This run uses the ASAP7 PDK with modified .lib files. The gates' delay, capacitance and power values were changed, so the results differ from those of the original ASAP7. The other PDK files (.lef, .gds, wire RC) are unchanged.

## src/rtl/seg7_pattern_monitor.sv

```systemverilog
// seg7_pattern_monitor: filters a 7-segment bus, decodes stable
// patterns to hex and flags breaks in the +1 mod 16 sequence.
//
// Ports:
//   clk        rising-edge clock
//   reset      synchronous active-high reset
//   seg_in     raw segment bus {g,f,e,d,c,b,a}
//   clear_err  synchronous clear of err_count
//   value      last accepted hex digit
//   valid      last accepted pattern was a digit
//   invalid    last accepted pattern was neither digit nor blank
//   new_value  one-cycle pulse per accepted digit
//   seq_error  one-cycle pulse per out-of-sequence digit
//   err_count  saturating count of sequence errors + invalids
module seg7_pattern_monitor #(
  parameter int unsigned STABLE_CYCLES = 4,
  parameter bit          ACTIVE_LOW    = 1'b1,
  parameter int unsigned CNT_W         = 8
) (
  input  logic             clk,
  input  logic             reset,
  input  logic [6:0]       seg_in,
  input  logic             clear_err,
  output logic [3:0]       value,
  output logic             valid,
  output logic             invalid,
  output logic             new_value,
  output logic             seq_error,
  output logic [CNT_W-1:0] err_count
);

  typedef enum logic {
    S_WAIT,
    S_LOCKED
  } state_e;

  // all segments off, expressed in the bus polarity
  localparam logic [6:0] BLANK_RAW =
    ACTIVE_LOW ? 7'h7F : 7'h00;
  localparam logic [3:0] LAST_CNT =
    4'(STABLE_CYCLES - 1);

  state_e           state_q, state_d;
  logic [6:0]       cand_q, cand_d;
  logic [3:0]       cnt_q, cnt_d;
  logic             have_prev_q, have_prev_d;
  logic [3:0]       prev_q, prev_d;
  logic [3:0]       value_q, value_d;
  logic             valid_q, valid_d;
  logic             invalid_q, invalid_d;
  logic             new_value_q, new_value_d;
  logic             seq_error_q, seq_error_d;
  logic [CNT_W-1:0] err_q, err_d;

  logic [6:0] lit;
  logic       is_digit;
  logic       is_blank;
  logic [3:0] dig;
  logic       accept;
  logic       seq_bad;
  logic       inc;

  assign lit = ACTIVE_LOW ? ~seg_in : seg_in;
  assign is_blank = (lit == 7'h00);

  always_comb begin
    is_digit = 1'b1;
    dig      = 4'h0;
    case (lit)
      7'h3F: dig = 4'h0;
      7'h06: dig = 4'h1;
      7'h5B: dig = 4'h2;
      7'h4F: dig = 4'h3;
      7'h66: dig = 4'h4;
      7'h6D: dig = 4'h5;
      7'h7D: dig = 4'h6;
      7'h07: dig = 4'h7;
      7'h7F: dig = 4'h8;
      7'h6F: dig = 4'h9;
      7'h77: dig = 4'hA;
      7'h7C: dig = 4'hB;
      7'h39: dig = 4'hC;
      7'h5E: dig = 4'hD;
      7'h79: dig = 4'hE;
      7'h71: dig = 4'hF;
      default: is_digit = 1'b0;
    endcase
  end

  always_comb begin
    state_d = state_q;
    cand_d  = cand_q;
    cnt_d   = cnt_q;
    accept  = 1'b0;
    unique case (state_q)
      S_WAIT: begin
        if (seg_in != cand_q) begin
          cand_d = seg_in;
          cnt_d  = 4'd0;
        end else if (cnt_q == LAST_CNT) begin
          accept  = 1'b1;
          state_d = S_LOCKED;
        end else begin
          cnt_d = cnt_q + 4'd1;
        end
      end
      S_LOCKED: begin
        if (seg_in != cand_q) begin
          state_d = S_WAIT;
          cand_d  = seg_in;
          cnt_d   = 4'd0;
        end
      end
      default: state_d = S_WAIT;
    endcase
  end

  // repeating the previous digit is a glitch
  // re-accept, not a sequence break
  assign seq_bad = have_prev_q
                && (dig != prev_q)
                && (dig != prev_q + 4'd1);

  always_comb begin
    value_d     = value_q;
    valid_d     = valid_q;
    invalid_d   = invalid_q;
    new_value_d = 1'b0;
    seq_error_d = 1'b0;
    have_prev_d = have_prev_q;
    prev_d      = prev_q;
    inc         = 1'b0;
    if (accept) begin
      if (is_digit) begin
        value_d     = dig;
        valid_d     = 1'b1;
        invalid_d   = 1'b0;
        new_value_d = 1'b1;
        seq_error_d = seq_bad;
        inc         = seq_bad;
        prev_d      = dig;
        have_prev_d = 1'b1;
      end else if (is_blank) begin
        valid_d     = 1'b0;
        invalid_d   = 1'b0;
        have_prev_d = 1'b0;
      end else begin
        valid_d     = 1'b0;
        invalid_d   = 1'b1;
        inc         = 1'b1;
        have_prev_d = 1'b0;
      end
    end
  end

  // clear wins over a same-edge increment
  always_comb begin
    err_d = err_q;
    if (clear_err) begin
      err_d = '0;
    end else if (inc && (err_q != '1)) begin
      err_d = err_q + 1'b1;
    end
  end

  always_ff @(posedge clk) begin
    if (reset) begin
      state_q     <= S_WAIT;
      cand_q      <= BLANK_RAW;
      cnt_q       <= 4'd0;
      have_prev_q <= 1'b0;
      prev_q      <= 4'd0;
      value_q     <= 4'd0;
      valid_q     <= 1'b0;
      invalid_q   <= 1'b0;
      new_value_q <= 1'b0;
      seq_error_q <= 1'b0;
      err_q       <= '0;
    end else begin
      state_q     <= state_d;
      cand_q      <= cand_d;
      cnt_q       <= cnt_d;
      have_prev_q <= have_prev_d;
      prev_q      <= prev_d;
      value_q     <= value_d;
      valid_q     <= valid_d;
      invalid_q   <= invalid_d;
      new_value_q <= new_value_d;
      seq_error_q <= seq_error_d;
      err_q       <= err_d;
    end
  end

  assign value     = value_q;
  assign valid     = valid_q;
  assign invalid   = invalid_q;
  assign new_value = new_value_q;
  assign seq_error = seq_error_q;
  assign err_count = err_q;

endmodule

```

## config.mk

```make
export PLATFORM = asap7
export DESIGN_NAME = seg7_pattern_monitor
export DESIGN_NICKNAME = d
export VERILOG_FILES = /design/src/rtl/seg7_pattern_monitor.sv
export SDC_FILE = /design/constraint.sdc
export NUM_CORES = 1
export LEC_CHECK = 0
export ABC_AREA = 1
export BC_NLDM_LIB_FILES = /design/modified/asap7sc7p5t_AO_RVT_FF_nldm_211120.lib /design/modified/asap7sc7p5t_INVBUF_RVT_FF_nldm_220122.lib /design/modified/asap7sc7p5t_OA_RVT_FF_nldm_211120.lib /design/modified/asap7sc7p5t_SIMPLE_RVT_FF_nldm_211120.lib /design/modified/asap7sc7p5t_SEQ_RVT_FF_nldm_220123.lib
export CAP_MARGIN = 20
export CORE_MARGIN = 1.2
export CORE_UTILIZATION = 55
export CORNER = BC
export DETAILED_ROUTE_END_ITERATION = 6
export DONT_BUFFER_PORTS = 1
export PLACE_DENSITY_LB_ADDON = 0.12
export SLEW_MARGIN = 15
export SYNTH_ARGS = -nofsm -noshare
export SYNTH_HDL_FRONTEND = slang
export SYNTH_SLANG_ARGS = --single-unit
```

## constraint.sdc

```tcl
# times in ps, capacitances in fF
create_clock -name clk -period 360 [get_ports clk]
set_clock_uncertainty 5 [all_clocks]
set_input_delay 54 -clock clk [delete_from_list [all_inputs] [get_ports clk]]
set_output_delay 54 -clock clk [all_outputs]
set_load 5 [all_outputs]
```

## asap7_excerpts/config.mk

```make
# Some lines of asap7/config.mk
# The design's config.mk overrides what is set with ?=.
export DONT_USE_CELLS          = *x1p*_ASAP7* *xp*_ASAP7*
export DONT_USE_CELLS          += SDF* ICG*
export IO_PLACER_H             ?= M4
export IO_PLACER_V             ?= M5
export MIN_ROUTING_LAYER       ?= M2
export MIN_CLK_ROUTING_LAYER   ?= M4
export MAX_ROUTING_LAYER       ?= M7
```

## asap7_excerpts/tech.lef

```lef
# Some lines of asap7/lef/asap7_tech_1x_201209.lef
LAYER M1
  TYPE ROUTING ;
  DIRECTION VERTICAL ;
  PITCH 0.036 ;
  WIDTH 0.018 ;
END M1
LAYER M2
  TYPE ROUTING ;
  DIRECTION HORIZONTAL ;
  WIDTH 0.018 ;
  PITCH 0.045 0.036 ;
END M2
LAYER M3
  TYPE ROUTING ;
  DIRECTION VERTICAL ;
  PITCH 0.036 ;
  WIDTH 0.018 ;
END M3
LAYER M4
  TYPE ROUTING ;
  DIRECTION HORIZONTAL ;
  PITCH 0.048 ;
  WIDTH 0.024 ;
END M4
LAYER M5
  TYPE ROUTING ;
  DIRECTION VERTICAL ;
  PITCH 0.048 ;
  WIDTH 0.024 ;
END M5
LAYER M6
  TYPE ROUTING ;
  DIRECTION HORIZONTAL ;
  PITCH 0.064 ;
  WIDTH 0.032 ;
END M6
LAYER M7
  TYPE ROUTING ;
  DIRECTION VERTICAL ;
  PITCH 0.064 ;
  WIDTH 0.032 ;
  TYPE ROUTING ;
  DIRECTION VERTICAL ;
END M7
# Some lines of asap7/lef/asap7sc7p5t_28_R_1x_220121a.lef
SITE asap7sc7p5t
  CLASS CORE ;
  SIZE 0.054 BY 0.270 ;
END asap7sc7p5t
```

## asap7_excerpts/setRC.tcl

```tcl
# Some lines of asap7/setRC.tcl
# kohm/um and fF/um, for estimates until the routed wires are extracted.
set_layer_rc -layer M2 -resistance 4.62311E-02 -capacitance 1.84542E-01
set_layer_rc -layer M3 -resistance 3.63251E-02 -capacitance 1.53955E-01
set_layer_rc -layer M4 -resistance 2.03083E-02 -capacitance 1.89434E-01
set_layer_rc -layer M5 -resistance 1.93005E-02 -capacitance 1.71593E-01
set_layer_rc -layer M6 -resistance 1.18619E-02 -capacitance 1.76146E-01
set_layer_rc -layer M7 -resistance 1.25311E-02 -capacitance 1.47030E-01
set_wire_rc -signal -resistance 3.23151E-02 -capacitance 1.73323E-01
set_wire_rc -clock -resistance 5.13971E-02 -capacitance 1.44549E-01
```

## asap7_excerpts/modified/cells.lib

```liberty
/* Modified .lib (not the original ASAP7 values) */
/* An excerpt, not the whole library; the values are the modified ones that the flow read. Cells:
   for some kinds of gate, the type with the most instances after synthesis (run 1). Some cells of
   the worst setup path after synthesis (run 1) are included. Delay tables are given for some arcs
   of that path, cut to the rows and columns near its slews and loads. Of an arc's conditions, only
   those that set its delay on the path are kept. The other tables are samples, cut to their first
   index points. All files have the units and conditions of the first. Other cells, attributes and
   tables are omitted. */
/* /design/modified/asap7sc7p5t_AO_RVT_FF_nldm_211120.lib (modified) */
library (asap7sc7p5t_AO_RVT_FF_nldm_211120) {
  delay_model : table_lookup;
  capacitive_load_unit (1,ff);
  leakage_power_unit : "1pW";
  time_unit : "1ps";
  voltage_unit : "1V";
  nom_voltage : 0.77;
  lu_table_template (delay_template_7x7_x1) {
    variable_1 : input_net_transition;
    variable_2 : total_output_net_capacitance;
  }
  cell (AOI21x1_ASAP7_75t_R) {
    area : 0.11664;
    leakage_power () {
      value : 41.2042;
    }
    pin (Y) {
      direction : output;
      function : "(!A1 * !B) + (!A2 * !B)";
      max_capacitance : 23.04;
      timing () {
        related_pin : "B";
        timing_sense : negative_unate;
        timing_type : combinational;
        when : "(A1 * !A2)";
        cell_rise (delay_template_7x7_x1) {
          index_1 ("10, 20");
          index_2 ("0.72, 1.44, 2.88");
          values ( \
            "10.944, 13.2647, 17.7857", \
            "13.8476, 16.7642, 21.637" \
          );
        }
      }
    }
    pin (A1) {
      direction : input;
      capacitance : 1.28938;
    }
    pin (A2) {
      direction : input;
      capacitance : 1.13336;
    }
    pin (B) {
      direction : input;
      capacitance : 1.29128;
    }
  }
}
/* /design/modified/asap7sc7p5t_INVBUF_RVT_FF_nldm_220122.lib (modified) */
library (asap7sc7p5t_INVBUF_RVT_FF_nldm_211120) {
  lu_table_template (delay_template_7x7_x1) {
    variable_1 : input_net_transition;
    variable_2 : total_output_net_capacitance;
  }
  power_lut_template (power_template_7x7_x1) {
    variable_1 : input_transition_time;
    variable_2 : total_output_net_capacitance;
  }
  cell (BUFx6f_ASAP7_75t_R) {
    area : 0.1458;
    leakage_power () {
      value : 273.977;
    }
    pin (Y) {
      direction : output;
      function : "A";
      max_capacitance : 184.32;
      timing () {
        related_pin : "A";
        timing_sense : positive_unate;
        timing_type : combinational;
        cell_rise (delay_template_7x7_x1) {
          index_1 ("5, 10, 20");
          index_2 ("2.88, 5.76, 11.52");
          values ( \
            "16.434, 18.9311, 23.2492", \
            "18.7501, 21.2346, 25.5152", \
            "22.4769, 24.9901, 29.2893" \
          );
        }
      }
    }
    pin (A) {
      direction : input;
      capacitance : 0.986538;
    }
  }
  cell (INVx1_ASAP7_75t_R) {
    area : 0.04374;
    leakage_power () {
      value : 18.9174;
    }
    pin (Y) {
      direction : output;
      function : "!A";
      max_capacitance : 46.08;
      timing () {
        related_pin : "A";
        timing_sense : negative_unate;
        timing_type : combinational;
        cell_fall (delay_template_7x7_x1) {
          index_1 ("10, 20");
          index_2 ("0.72, 1.44");
          values ( \
            "8.92475, 11.9844", \
            "11.2365, 15.3419" \
          );
        }
      }
      internal_power () {
        related_pin : "A";
        rise_power (power_template_7x7_x1) {
          index_1 ("5, 10");
          index_2 ("0.72, 1.44, 2.88");
          values ( \
            "0.129575, 0.13345, 0.13663", \
            "0.124758, 0.12709, 0.129451" \
          );
        }
      }
    }
    pin (A) {
      direction : input;
      capacitance : 0.731576;
    }
  }
}
/* /design/modified/asap7sc7p5t_OA_RVT_FF_nldm_211120.lib (modified) */
library (asap7sc7p5t_OA_RVT_FF_nldm_211120) {
  lu_table_template (delay_template_7x7_x1) {
    variable_1 : input_net_transition;
    variable_2 : total_output_net_capacitance;
  }
  cell (OAI21x1_ASAP7_75t_R) {
    area : 0.11664;
    leakage_power () {
      value : 52.1975;
    }
    pin (Y) {
      direction : output;
      function : "(!A1 * !A2) + (!B)";
      max_capacitance : 46.08;
      timing () {
        related_pin : "A1";
        timing_sense : negative_unate;
        timing_type : combinational;
        cell_rise (delay_template_7x7_x1) {
          index_1 ("5, 10, 20");
          index_2 ("0.72, 1.44, 2.88");
          values ( \
            "13.1897, 16.5043, 22.9173", \
            "15.7941, 19.0566, 25.4893", \
            "20.1405, 24.1759, 31.0665" \
          );
        }
      }
    }
    pin (A1) {
      direction : input;
      capacitance : 0.954192;
    }
    pin (A2) {
      direction : input;
      capacitance : 0.830768;
    }
    pin (B) {
      direction : input;
      capacitance : 1.06175;
    }
  }
}
/* /design/modified/asap7sc7p5t_SIMPLE_RVT_FF_nldm_211120.lib (modified) */
library (asap7sc7p5t_SIMPLE_RVT_FF_nldm_250407) {
  lu_table_template (delay_template_7x7) {
    variable_1 : input_net_transition;
    variable_2 : total_output_net_capacitance;
  }
  power_lut_template (power_template_7x7) {
    variable_1 : input_transition_time;
    variable_2 : total_output_net_capacitance;
  }
  cell (AND2x2_ASAP7_75t_R) {
    area : 0.08748;
    pin (Y) {
      direction : output;
      function : "(A * B)";
      max_capacitance : 92.16;
      timing () {
        related_pin : "B";
        timing_sense : positive_unate;
        timing_type : combinational;
        cell_rise (delay_template_7x7) {
          index_1 ("80, 160");
          index_2 ("1.44, 2.88, 5.76");
          values ( \
            "46.8772, 51.421, 59.1834", \
            "56.4685, 61.3945, 69.3563" \
          );
        }
      }
    }
    pin (A) {
      direction : input;
      capacitance : 0.458077;
    }
    pin (B) {
      direction : input;
      capacitance : 0.467379;
    }
  }
  cell (AND3x1_ASAP7_75t_R) {
    area : 0.08748;
    cell_leakage_power : 59.9685;
    leakage_power () {
      value : 59.9685;
    }
    pin (Y) {
      direction : output;
      function : "(A * B * C)";
      max_capacitance : 46.08;
    }
    pin (A) {
      direction : input;
      capacitance : 0.529191;
    }
    pin (B) {
      direction : input;
      capacitance : 0.496082;
    }
    pin (C) {
      direction : input;
      capacitance : 0.522788;
    }
  }
  cell (NAND2x1_ASAP7_75t_R) {
    area : 0.08748;
    cell_leakage_power : 66.4507;
    leakage_power () {
      value : 66.4507;
    }
    pin (Y) {
      direction : output;
      function : "(!A) + (!B)";
      max_capacitance : 46.08;
      timing () {
        related_pin : "A";
        timing_sense : negative_unate;
        timing_type : combinational;
        cell_rise (delay_template_7x7) {
          index_1 ("5, 10, 20");
          index_2 ("0.72, 1.44, 2.88");
          values ( \
            "13.416, 16.88, 23.6133", \
            "16.2516, 19.7362, 26.5154", \
            "21.2691, 25.4153, 32.4617" \
          );
        }
      }
    }
    pin (A) {
      direction : input;
      capacitance : 1.08977;
    }
    pin (B) {
      direction : input;
      capacitance : 1.09136;
    }
  }
  cell (NOR2x1_ASAP7_75t_R) {
    area : 0.08748;
    cell_leakage_power : 41.7443;
    leakage_power () {
      value : 41.7443;
    }
    pin (Y) {
      direction : output;
      function : "(!A * !B)";
      max_capacitance : 46.08;
      internal_power () {
        related_pin : "B";
        rise_power (power_template_7x7) {
          index_1 ("5, 10, 20");
          index_2 ("0.72, 1.44");
          values ( \
            "0.70516, 0.721456", \
            "0.687042, 0.700556", \
            "0.68384, 0.690697" \
          );
        }
      }
    }
    pin (A) {
      direction : input;
      capacitance : 1.07855;
    }
    pin (B) {
      direction : input;
      capacitance : 1.09315;
    }
  }
  cell (NOR2x2_ASAP7_75t_R) {
    area : 0.1458;
    pin (Y) {
      direction : output;
      function : "(!A * !B)";
      max_capacitance : 92.16;
      timing () {
        related_pin : "B";
        timing_sense : negative_unate;
        timing_type : combinational;
        cell_fall (delay_template_7x7) {
          index_1 ("20, 40, 80");
          index_2 ("1.44, 2.88, 5.76");
          values ( \
            "10.4539, 13.517, 18.4238", \
            "13.1589, 17.1406, 23.5555", \
            "16.7572, 21.9878, 30.4469" \
          );
        }
      }
    }
    pin (A) {
      direction : input;
      capacitance : 2.08723;
    }
    pin (B) {
      direction : input;
      capacitance : 2.20431;
    }
  }
  cell (OR4x1_ASAP7_75t_R) {
    area : 0.10206;
    cell_leakage_power : 36.1938;
    leakage_power () {
      value : 36.1938;
    }
    pin (Y) {
      direction : output;
      function : "(A) + (B) + (C) + (D)";
      max_capacitance : 46.08;
      timing () {
        related_pin : "A";
        timing_sense : positive_unate;
        timing_type : combinational;
        cell_rise (delay_template_7x7) {
          index_1 ("5, 10, 20");
          index_2 ("0.72, 1.44");
          values ( \
            "13.3919, 16.157", \
            "15.3054, 18.0738", \
            "17.943, 20.7666" \
          );
        }
      }
    }
    pin (A) {
      direction : input;
      capacitance : 0.689777;
    }
    pin (B) {
      direction : input;
      capacitance : 0.644327;
    }
    pin (C) {
      direction : input;
      capacitance : 0.642951;
    }
    pin (D) {
      direction : input;
      capacitance : 0.661965;
    }
  }
  cell (XNOR2x2_ASAP7_75t_R) {
    area : 0.16038;
    cell_leakage_power : 120.405;
    leakage_power () {
      value : 120.405;
    }
    pin (Y) {
      direction : output;
      function : "(A * B) + (!A * !B)";
      max_capacitance : 92.16;
    }
    pin (A) {
      direction : input;
      capacitance : 1.13635;
    }
    pin (B) {
      direction : input;
      capacitance : 1.06506;
    }
  }
  cell (XOR2x2_ASAP7_75t_R) {
    area : 0.16038;
    pin (Y) {
      direction : output;
      function : "(A * !B) + (!A * B)";
      max_capacitance : 92.16;
      timing () {
        related_pin : "A";
        timing_sense : non_unate;
        timing_type : combinational;
        cell_rise (delay_template_7x7) {
          index_1 ("10, 20");
          index_2 ("1.44, 2.88, 5.76");
          values ( \
            "36.9435, 40.8373, 47.454", \
            "40.781, 44.6781, 51.2989" \
          );
        }
      }
    }
    pin (A) {
      direction : input;
      capacitance : 1.04562;
    }
    pin (B) {
      direction : input;
      capacitance : 1.13583;
    }
  }
}
/* /design/modified/asap7sc7p5t_SEQ_RVT_FF_nldm_220123.lib (modified) */
library (asap7sc7p5t_SEQ_RVT_FF_nldm_220123) {
  lu_table_template (delay_template_7x7) {
    variable_1 : input_net_transition;
    variable_2 : total_output_net_capacitance;
  }
  power_lut_template (passive_power_template_7x1) {
    variable_1 : input_transition_time;
  }
  cell (DFFHQNx1_ASAP7_75t_R) {
    area : 0.2916;
    leakage_power () {
      value : 128.093;
    }
    pin (QN) {
      direction : output;
      function : "IQN";
      max_capacitance : 46.08;
      timing () {
        related_pin : "CLK";
        timing_sense : non_unate;
        timing_type : rising_edge;
        cell_fall (delay_template_7x7) {
          index_1 ("5, 10, 20");
          index_2 ("0.72, 1.44, 2.88, 5.76");
          values ( \
            "57.6756, 64.0623, 74.4022, 90.2616", \
            "60.4053, 66.7976, 77.1401, 92.9977", \
            "65.2652, 71.6592, 81.9908, 97.8536" \
          );
        }
      }
    }
    pin (CLK) {
      direction : input;
      capacitance : 0.459369;
      internal_power () {
        when : "(!D * !QN)";
        fall_power (passive_power_template_7x1) {
          index_1 ("5, 10, 20");
          values ( \
            "0.788333, 0.78197, 0.776306" \
          );
        }
      }
    }
    pin (D) {
      direction : input;
      capacitance : 0.546788;
    }
    ff (IQN,IQNN) {
      clocked_on : "CLK";
      next_state : "!D";
    }
  }
}
```

Results with the modified .lib:
### Word-level counts from Yosys, hierarchy flattened

Cells that the tools add are included.

* add/sub/neg operators: 3
* equal/unequal tests: 23
* mux-type cells: 17
* bitwise gates (word level): 4
* reduce and logical (&&, ||, !) cells: 10

Operator list (count)
* $eq 7x7->1 const B: 12
* $pmux 4 s15: 1
* $reduce_or 16->1: 1
* $eq 7x3->1 const B: 2
* $eq 7x6->1 const B: 2
* $mux 4: 3
* $mux 1: 10
* $add 4x1->4 const B: 2
* $add 8x1->8 const B: 1
* $ne 4x4->1: 2
* $ne 8x8->1 const B: 1
* $pmux 4 s2: 1
* $logic_not 7->1: 1
* $mux 7: 1
* $ne 7x7->1: 1
* $not 7->7: 1
* $eq 4x2->1 const B: 1
* $reduce_and 2->1: 2
* $reduce_or 2->1: 2
* $logic_and 1x1->1: 3
* $ne 3x3->1 const B: 1
* $not 1->1: 3
* $reduce_or 3->1: 1
* $ne 2x1->1 const B: 1
* $pmux 1 s2: 1

* register bits after elaboration: 28
* bits of input ports: 10
* output and inout bits: 16

### Depth between registers and ports, before layout

Gate-level depths: netlist (run 1).

* depth after elaboration: 9
* mapped depth: 18
* mapped depth without buffers: 17

### Worst setup path after synthesis (run 1)

No wires, ideal clock.

* path type: reg2reg
* start point: reg, netlist name value[2]
* end point: reg err_q[7] (netlist: err_count[7])
* setup time: 21.8 ps
* data arrival time: 378.7 ps
* required time: 333.2 ps
* path slack: -45.5 ps
* stages on the path, launching flop included: 15
* cell sequence: DFFHQNx1 -> INVx1 -> AND2x2 -> XOR2x2 -> INVx1 -> AOI21x1 -> NOR2x1 -> NOR2x2 -> INVx2 -> NOR2x1 -> NOR2x1 -> AOI21x1 -> NOR2x2 -> AOI21x1 -> NOR2x2

RTL lines
* end signal, assigned: line 190 `err_q <= err_d;`
* end, declared: line 53 `logic [CNT_W-1:0] err_q, err_d;`

### Cells and area after synthesis (run 1), for the excerpt's cell types

Cells by type
* NOR2x1: count 78, total area 6.823 µm²
* INVx1: count 53, total area 2.318 µm²
* DFFHQNx1: count 28, total area 8.165 µm²
* NAND2x1: count 20, total area 1.750 µm²
* AOI21x1: count 19, total area 2.216 µm²
* NOR2x2: count 18, total area 2.624 µm²
* XNOR2x2: count 7, total area 1.123 µm²
* AND3x1: count 7, total area 0.612 µm²
* BUFx6f: count 6, total area 0.875 µm²
* XOR2x2: count 4, total area 0.642 µm²
* OAI21x1: count 4, total area 0.467 µm²
* OR4x1: count 3, total area 0.306 µm²
* AND2x2: count 2, total area 0.175 µm²
* types not in the excerpt (21): count 71, total area 8.967 µm²
* all cells: count 320, total area 37.062 µm²

### Cell delays on the worst setup path before layout (run 1)

No wires, ideal clock.

* path type: reg2reg
* clock arrival at the launching flip-flop: 0.0 ps

Arc by arc
* DFFHQNx1: pins CLK -> QN, edges rise -> fall, slew at the input 0.0 ps, fanout 3, load capacitance 2.52 fF, arc delay 69.1 ps, output arrival 69.1 ps
* INVx1: pins A -> Y, edges fall -> rise, slew at the input 41.0 ps, fanout 4, load capacitance 7.89 fF, arc delay 55.2 ps, output arrival 124.3 ps
* AND2x2: pins B -> Y, edges rise -> rise, slew at the input 80.3 ps, fanout 1, load capacitance 0.96 fF, arc delay 45.4 ps, output arrival 169.7 ps
* XOR2x2: pins A -> Y, edges rise -> rise, slew at the input 16.0 ps, fanout 2, load capacitance 2.07 fF, arc delay 40.9 ps, output arrival 210.6 ps
* INVx1: pins A -> Y, edges rise -> fall, slew at the input 17.8 ps, fanout 1, load capacitance 1.29 fF, arc delay 13.8 ps, output arrival 224.4 ps
* AOI21x1: pins B -> Y, edges fall -> rise, slew at the input 16.4 ps, fanout 1, load capacitance 1.04 fF, arc delay 14.0 ps, output arrival 238.4 ps
* NOR2x1: pins A -> Y, edges rise -> fall, slew at the input 20.5 ps, fanout 1, load capacitance 2.09 fF, arc delay 17.4 ps, output arrival 255.8 ps
* NOR2x2: pins A -> Y, edges fall -> rise, slew at the input 20.2 ps, fanout 2, load capacitance 2.68 fF, arc delay 13.7 ps, output arrival 269.5 ps
* INVx2: pins A -> Y, edges rise -> fall, slew at the input 17.3 ps, fanout 1, load capacitance 1.08 fF, arc delay 9.0 ps, output arrival 278.5 ps
* NOR2x1: pins A -> Y, edges fall -> rise, slew at the input 10.3 ps, fanout 1, load capacitance 1.04 fF, arc delay 10.6 ps, output arrival 289.1 ps
* NOR2x1: pins A -> Y, edges rise -> fall, slew at the input 12.9 ps, fanout 2, load capacitance 1.66 fF, arc delay 13.6 ps, output arrival 302.7 ps
* AOI21x1: pins A2 -> Y, edges fall -> rise, slew at the input 16.1 ps, fanout 3, load capacitance 5.64 fF, arc delay 27.7 ps, output arrival 330.4 ps
* NOR2x2: pins B -> Y, edges rise -> fall, slew at the input 47.0 ps, fanout 3, load capacitance 3.32 fF, arc delay 19.0 ps, output arrival 349.4 ps
* AOI21x1: pins A2 -> Y, edges fall -> rise, slew at the input 25.7 ps, fanout 1, load capacitance 2.20 fF, arc delay 19.2 ps, output arrival 368.6 ps
* NOR2x2: pins B -> Y, edges rise -> fall, slew at the input 34.4 ps, fanout 1, load capacitance 0.54 fF, arc delay 10.1 ps, output arrival 378.7 ps

* data arrival time: 378.7 ps
* required time: 333.2 ps
* path slack: -45.5 ps

Results with the modified .lib:
==> results of run 1 <==
logic make-up (layout without fill, tap and decap cells):
group / Yosys count / after routing
and+or+nand+nor: 156 / 156
xor gates and xnor gates: 11 / 11
DFF: 28 / 28
AOI/OAI and AO/OA: 44 / 44
buffers and inverters: 81 / 115
how the worst min path moves through the flow:
stage,cells past startpoint,start,endpoint
2_1_floorplan,3,seg_in[3],cand_q[3]
3_3_place_gp,1,reset,cnt_q[0]
3_5_place_dp,1,reset,cnt_q[0]
4_1_cts,3,seg_in[3],cand_q[3]
5_1_grt,3,seg_in[2],cand_q[2]
6_report,3,seg_in[3],cand_q[3]
registers in the layout, summed over array words and instances (netlist names):
name / cells
cand_q: 7
cnt_q: 4
err_count: 8
invalid: 1
new_value: 1
seq_error: 1
state_q: 1
valid: 1
value: 4
tightest hold or removal path: cells and delay by family:
family                 cells  cell delay, ps
buffers and inverters      2              24
AND/OR/NAND/NOR            1               9
report_power, final:
| group | total (W) | switching [W] | internal, W |
|---|---|---|---|
| registers | 0.000128 | 0.000000714 | 0.000127 |
| clock network | 0.0000397 | 0.0000299 | 0.00000979 |
| logic | 0.0000471 | 0.0000272 | 0.0000199 |
| total | 0.000215 | 0.0000578 | 0.000157 |
layout make-up:
class                           count  area (µm²)
Multi-Input combinational cell    211       24.29
Fill cell                         361       22.21
Sequential cell                    28       8.165
Timing Repair Buffer               45       3.922
Inverter                           67       3.353
Tap cell                           58       1.691
Clock buffer                        3      0.2187
cells in the final DEF, fill, tap and decap left out, types with 2 or more instances in the layout:
cell type / instances
AND3x1: 4
AND3x4: 3
AO21x1: 7
AO31x2: 5
AOI21x1: 19
BUFx2: 12
BUFx3: 34
BUFx6f: 2
DFFHQNx1: 28
INVx1: 47
INVx2: 15
INVx3: 2
INVx4: 2
NAND2x1: 19
NAND2x2: 8
NOR2x1: 76
NOR2x2: 20
NOR3x1: 15
OA211x2: 2
OA21x2: 3
OAI21x1: 4
OR3x1: 2
OR4x1: 3
XNOR2x2: 7
XOR2x2: 4
routing by layer:
metal	track usage	up-vias	routed length (µm)
M1	-	1038	-
M2	0.1536	1231	236
M5	0.003741	0	8
M7	0	-	0
M3	0.1414	70	298
M6	0	0	0
M4	0.02129	14	37
metrics by stage:
stage               worst slack [ps]  power [W]
floorplan                     -19.81  0.0001826
global placement              -3.606  0.0001758
detailed placement            -8.218  0.0001761
CTS                            5.997  0.0002159
global route                  -3.851  0.0002212
finish                         8.615  0.0002148
what timing repair did:
action | CTS | global route
hold buffers | 8 | 1
hold endpoints to repair | 14 | 1
endpoints found under the setup margin | 0 | 6
resized for setup | 0 | 5
setup buffers | 0 | 1
==> results.json, run 1 <==
{
  "status": "finished clean",
  "ant_nets": 0,
  "worstReg2RegEnd": "err_count[7]",
  "first_iter_violations": 19,
  "synth-simple-area-share": 0.4441,
  "max_slew_margin": 0.7340,
  "clockBufferDepth": 2,
  "worstPathRequired_ps": 407,
  "totalWireLength_um": 580,
  "start_util": 0.5805,
  "grt_pass1_vias": 2256,
  "path_clk_slew_ps": 43,
  "dp_hpwl_um": 493.2,
  "synth_comb_area_leader": "simple AND/OR/NAND/NOR gates",
  "period_minus_slack_ps": 351.4,
  "critPathArrivalTime_ps": 398,
  "final_area_um2": 41.64,
  "ys_types": 34,
  "final-hold-violation-count": 0,
  "cts_made_buffers": 3,
  "endpoint_kind": "flip-flop",
  "r2r_setup_slack_ps": 9,
  "grt_pass1_wl_um": 998,
  "worstPathMaxFanout": 3,
  "setup_viol": 0,
  "crit_path_max_incr_delay_ps": 85,
  "root_buffer": "BUFx2",
  "ys_ff_latch": 28,
  "path_cells": "INVx2, BUFx6f, XOR2x2, INVx1, AOI21x1, NOR2x1, NOR2x1, INVx2, NOR2x1, NOR2x1, AOI21x1, NOR2x2, AOI21x1, NOR2x2",
  "layout.nets": 366,
  "die_w_um": 10.61,
  "synth_xor_area_frac": 0.04760,
  "finalMaxSlewViolations": 0,
  "power_density_nw_per_um2": 5159,
  "grt_usage": 0.06685,
  "crit_end": "err_count[7]",
  "ys_warn_count": 1,
  "hold_ws_ps": 1.986,
  "syn_nets": 330,
  "fmax_ghz": 2.846,
  "leakagePower_nw": 22.99,
  "rr_worst_depth": 14,
  "worst-path-stages": 14,
  "fp.coreArea_um2": 63.85,
  "final_cells": 412,
  "timing.final.crit_share": 0.9761,
  "totalNegativeSetupSlack_ps": 0,
  "ys_seq_area_frac": 0.2203,
  "synth_top_area_frac": 0.2203,
  "grt_max_degree": 15,
  "slowest_stage": "DFFHQNx1",
  "drv_cap": 0,
  "reg2reg_from": "value[2]",
  "worstMarginPinSlew_ps": 85.11,
  "layout-drive-gt1-share": 0.3503,
  "drt_pass1_iterations": 3,
  "ir_drop_uv": 2610,
  "gp_congestion": 0.5735,
  "ys.flop_type": "DFFHQNx1",
  "cts_tree": "built",
  "synth.top_cells.by_count": "NOR2x1, INVx1, DFFHQNx1, NAND2x1, AOI21x1",
  "dpl.cell_count": 399,
  "hold_class": "input port to flip-flop",
  "ios": 26,
  "syn_inst": 320,
  "cp_common_cell": "NOR2x1",
  "vias": 2353,
  "yosysMostFrequentCell": "NOR2x1",
  "die_y_um": 10.61,
  "synth_area_um2": 37.06,
  "dieArea_um2": 112.5,
  "drt-wirelength-per-cell_um": 1.408,
  "synthTopCellsByArea": "DFFHQNx1, NOR2x1, NOR2x2",
  "area_growth_pct": 12.35,
  "clk_latency_ps": 53,
  "synth_area_leader_cell": "DFFHQNx1",
  "dpl_cell_area_um2": 40.37,
  "htreeDepth": 1,
  "synth_fa_ha_area_frac": 0,
  "cp.buffers_inverters": 4,
  "num_rows": 29,
  "async_flop_share": 0,
  "post-route-util": 0.6522,
  "setup.worst_path.class": "flip-flop to flip-flop",
  "worst_setup_path_start_kind": "flip-flop",
  "rsz0062_at_grt": "yes",
  "synth-compound-area-share": 0.1507,
  "io_buffer_count": 0,
  "drc": 0,
  "viasPerCell": 5.711,
  "antennaDiodeCount": 0,
  "synth.avg_cell_area_um2": 0.1158,
  "grt.overflow.total": 0,
  "path_delay_family": "simple AND/OR/NAND/NOR gates",
  "startpoint": "value[2]",
  "clock_sinks": 28
}
No activity file was read; power rests on OpenSTA's default activity.
==> run 2: changes to the inputs <==
- ABC_CLOCK_PERIOD_IN_PS: unset -> 360
- CELL_PAD_IN_SITES_DETAIL_PLACEMENT: unset -> 0
- CELL_PAD_IN_SITES_GLOBAL_PLACEMENT: unset -> 1
- CORE_UTILIZATION: 55 -> 45
Results with the modified .lib:
==> run 2 against run 1 <==
Register-to-register slack is essentially flat. Critical path depth is the same. Final cell count grew 4.4%. Utilization shrank 12 points. Flip-flop and latch count is the same. Sequential power is essentially flat. Largest cell class unchanged. Largest power group unchanged. Highest routed layer unchanged.
==> results.json, run 2 (synthesis results as in run 1) <==
{
  "status": "finished clean",
  "hold_class": "input port to flip-flop",
  "worstPathRequired_ps": 413,
  "endpoint_kind": "flip-flop",
  "grt_usage": 0.05724,
  "drv_cap": 0,
  "finalMaxSlewViolations": 0,
  "dr_wl_m3_um": 301,
  "antennaDiodeCount": 0,
  "drc": 0,
  "layout-drive-gt1-share": 0.3681,
  "totalWireLength_um": 595,
  "area_growth_pct": 15.66,
  "grt.overflow.total": 0,
  "largest_register_ffs": 8,
  "cts_tree": "built",
  "max_slew_margin": 0.7297,
  "dpl.cell_count": 410,
  "root_buffer": "BUFx2",
  "clk_latency_ps": 55,
  "seq_area_um2": 8.165,
  "ant_nets": 0,
  "clock_sinks": 28,
  "leakagePower_nw": 23.91,
  "die_y_um": 11.48,
  "finalPower_w": 0.0002425,
  "die_w_um": 11.48,
  "path_clk_slew_ps": 48,
  "cts_made_buffers": 3,
  "viasPerCell": 5.437,
  "ios": 26,
  "worst_setup_path_start_kind": "flip-flop",
  "dp_hpwl_um": 504.9,
  "grt_pass1_vias": 2302,
  "htreeDepth": 1,
  "start_util": 0.4613,
  "vias": 2338,
  "fp.coreArea_um2": 80.35,
  "setup_viol": 0,
  "rsz0062_at_grt": "yes",
  "multiInputGateArea_um2": 24.29,
  "drt_pass1_iterations": 2,
  "ir_drop_uv": 2041,
  "nFillCells": 473,
  "period_minus_slack_ps": 349.9,
  "fmax_ghz": 2.858,
  "first_iter_violations": 13,
  "worstMarginPinSlew_ps": 86.51,
  "final_common_cell": "NOR2x1",
  "timing.final.crit_share": 0.9720,
  "gp_congestion": 0.5621,
  "final_cells": 430,
  "dieArea_um2": 131.7,
  "m4_length_um": 32,
  "grt_pass1_wl_um": 1022,
  "final_cell_mix": "NOR2x1, INVx1, BUFx3",
  "drt-wirelength-per-cell_um": 1.384,
  "critPathArrivalTime_ps": 403,
  "io_buffer_count": 0,
  "grt_max_degree": 17,
  "num_rows": 33,
  "wl_m2_um": 255,
  "layout.nets": 375,
  "setup.worst_path.class": "flip-flop to flip-flop",
  "final-hold-violation-count": 0,
  "worstPathMaxFanout": 3,
  "clockBufferDepth": 2,
  "power_density_nw_per_um2": 5656
}
-- run 2: layout make-up --
cell class / count / share of cell area
multi-input combinational: 211 / 0.5667
sequential: 28 / 0.1905
timing repair buffer: 54 / 0.1071
inverter: 67 / 0.07823
tap: 66 / 0.04490
clock buffer: 4 / 0.01259
-- run 2: path summary, 6_finish.rpt --
check	to	cells after the start	startpoint	slack [ps]
max	err_count[7]	14	value[1]	10
min	valid	2	reset	7
max reg2reg	err_count[7]	14	value[1]	10
min reg2reg	cnt_q[0]	2	cnt_q[0]	79
-- run 2: repair_timing --
item                       CTS  global route
resized for setup            0             4
setup endpoints to repair    0             5
hold endpoints to repair    14             0
setup buffers                0             1
hold buffers                15             0
-- run 2: stage by stage --
step                cell area, µm²  setup TNS [ps]  hold WS, ps  setup WS, ps    util
finish                       42.87               0        6.732         10.07  0.5335
global route                 42.87          -7.146        6.394        -4.212  0.5335
CTS                          42.50               0        5.273         5.359  0.5289
detailed placement           40.87          -18.03        41.44        -7.999  0.5086
global placement             40.87          -12.02        41.40        -5.879  0.5086
floorplan                    37.51          -98.55        66.00        -19.81       -
-- run 2: power by group --
part | leakage (nW) | internal (W) | switching [W]
Combinational | 19.7 | 0.0000212 | 0.0000274
Clock | 0.479 | 0.0000317 | 0.0000336
Sequential | 3.77 | 0.000128 | 0.000000713
Total | 23.9 | 0.000181 | 0.0000618
-- run 2: routing by layer --
layer  track usage  vias up  share of wire
M5        0.004015        0          0.012
M6               0        0              0
M7               0        -              0
M3          0.1217       51           0.51
M4         0.01945       12          0.054
M2          0.1292     1218           0.43
M1               -     1057              -
-- run 2: critical path, stage by stage, from the launching register on --
cell and delay, ps:
DFFHQNx1 84, NOR2x1 20, AND2x4 32, XOR2x2 41, INVx2 11, AOI21x1 13
NOR2x1 18, NOR2x2 14, INVx2 9, NOR2x1 10, NOR2x1 13, AOI21x1 27
NOR2x2 23, AOI21x1 19, NOR2x2 10
==> run 3: changes to the inputs <==
- ABC_CLOCK_PERIOD_IN_PS: 360 -> 430
- CORE_UTILIZATION: 45 -> 54
- clock period: 360 -> 430 ps (I/O delays scaled with it)
Results with the modified .lib:
==> run 3 against run 2 <==
Wire length shrank 3.5%. Final cell count down 10%. Register-to-register slack gained 33 ps. Critical path type unchanged. Critical endpoint is now err_count[3]. Largest cell class unchanged.
==> results.json, run 3 (synthesis results as in run 1) <==
{
  "status": "finished clean",
  "htreeDepth": 1,
  "first_iter_violations": 27,
  "ant_nets": 0,
  "path_cells": "NOR2x1, AND3x1, NAND2x1, NOR2x1, AND3x1, NOR2x2, AND3x1, INVx1, NOR2x2, NOR2x1, NOR2x1",
  "crit_path_max_incr_delay_ps": 93,
  "area_growth_pct": 4.919,
  "grt_usage": 0.06617,
  "dieArea_um2": 114.1,
  "max_slew_margin": 0.7420,
  "hold_class": "input port to flip-flop",
  "grt_pass1_wl_um": 980,
  "final-hold-violation-count": 0,
  "io_buffer_count": 0,
  "power_density_nw_per_um2": 5124,
  "die_y_um": 10.68,
  "rsz0062_at_grt": "no",
  "postCtsResizedCells": 0,
  "cp_common_cell": "NOR2x1",
  "grt_pass1_vias": 2146,
  "layout-drive-gt1-share": 0.2599,
  "clockBufferDepth": 2,
  "cts_setup_buffers": 0,
  "totalNegativeSetupSlack_ps": 0,
  "final_cell_mix": "NOR2x1, INVx1, DFFHQNx1",
  "grt.overflow.total": 0,
  "final_common_cell": "NOR2x1",
  "r2r_setup_slack_ps": 43,
  "dpl_cell_area_um2": 37.76,
  "die_w_um": 10.68,
  "totalWireLength_um": 574,
  "seq_area_um2": 8.165,
  "drv_cap": 0,
  "worstMarginPinSlew_ps": 82.56,
  "setup.worst_path.class": "flip-flop to flip-flop",
  "startpoint": "err_count[0]",
  "vias": 2255,
  "cts_tree": "built",
  "min_path_cells": 3,
  "worstReg2RegEnd": "err_count[3]",
  "layout.nets": 338,
  "leakagePower_nw": 19.34,
  "dp_hpwl_um": 479.5,
  "start_util": 0.5574,
  "critPathArrivalTime_ps": 427,
  "rr_worst_depth": 11,
  "root_buffer": "BUFx2",
  "viasPerCell": 5.827,
  "worstPathRequired_ps": 470,
  "fmax_ghz": 2.582,
  "post-route-util": 0.5849,
  "nFillCells": 400,
  "holdPathEnd": "cand_q[6]",
  "gp_congestion": 0.5552,
  "timing.final.crit_share": 0.9006,
  "worstPathMaxFanout": 4,
  "period_minus_slack_ps": 387.2,
  "drt_pass1_iterations": 2,
  "drt-wirelength-per-cell_um": 1.483,
  "multiInputGateArea_um2": 23.81,
  "cts_made_buffers": 3,
  "finalMaxSlewViolations": 0,
  "fp.coreArea_um2": 66.48,
  "clock_sinks": 28,
  "ios": 26,
  "endpoint_kind": "flip-flop",
  "worst_setup_path_start_kind": "flip-flop",
  "path_clk_slew_ps": 50,
  "num_rows": 30,
  "ir_drop_uv": 1913,
  "antennaDiodeCount": 0,
  "reg2reg_from": "err_count[0]",
  "grt_max_degree": 17,
  "largest_register_ffs": 8,
  "slowest_stage": "DFFHQNx1",
  "clk_latency_ps": 57,
  "final_area_um2": 38.88,
  "setup_viol": 0,
  "hp-start": "seg_in[6]",
  "drc": 0,
  "cts_hold_buf": 8
}
-- run 3: worst max-delay path by stage --
stage / cells after the start / end
global route: 11 / err_count[3]
detailed placement: 10 / err_count[7]
finish: 11 / err_count[3]
CTS: 11 / err_count[3]
floorplan: 14 / err_count[7]
global placement: 10 / err_count[7]
-- run 3: cell type report --
type,count,share of cell area
Timing Repair Buffer,17,0.03525
Sequential cell,28,0.2100
Inverter,67,0.08361
Clock buffer,4,0.01387
Multi-Input combinational cell,211,0.6123
Tap cell,60,0.04499
-- run 3: through the flow --
stage | hold WS, ps | std cells | total power (W) | worst slack [ps]
after floorplan | 71.47 | 320 | 0.0001519 | 24.52
after global placement | 51.73 | 375 | 0.0001443 | 43.62
after detailed placement | 51.29 | 375 | 0.0001445 | 42.62
after CTS | 7.923 | 387 | 0.0002003 | 42.63
after global routing | 5.246 | 387 | 0.0002051 | 25.05
final | 9.455 | 387 | 0.0001993 | 42.75
-- run 3: report_power, final --
part	switching [W]	total (W)	leakage [nW]	internal [W]
clock network	0.0000289	0.0000554	0.479	0.0000265
registers	0.000000604	0.000108	3.77	0.000107
logic	0.0000220	0.0000363	15.1	0.0000143
-- run 3: metal layers --
metal / wire length [µm] / part of all wire / GRT usage
M2: 230 / 0.40 / 0.1424
M3: 291 / 0.51 / 0.1407
M4: 39 / 0.068 / 0.02547
M5: 12 / 0.021 / 0.009676
M6: 0 / 0 / 0
M7: 0 / 0 / 0
-- run 3: worst max-delay path, delay by kind of cell (launching register included) --
kind | cells | cell delay (ps)
buffers and inverters | 1 | 22
AND/OR/NAND/NOR | 10 | 253
flip-flops | 1 | 93
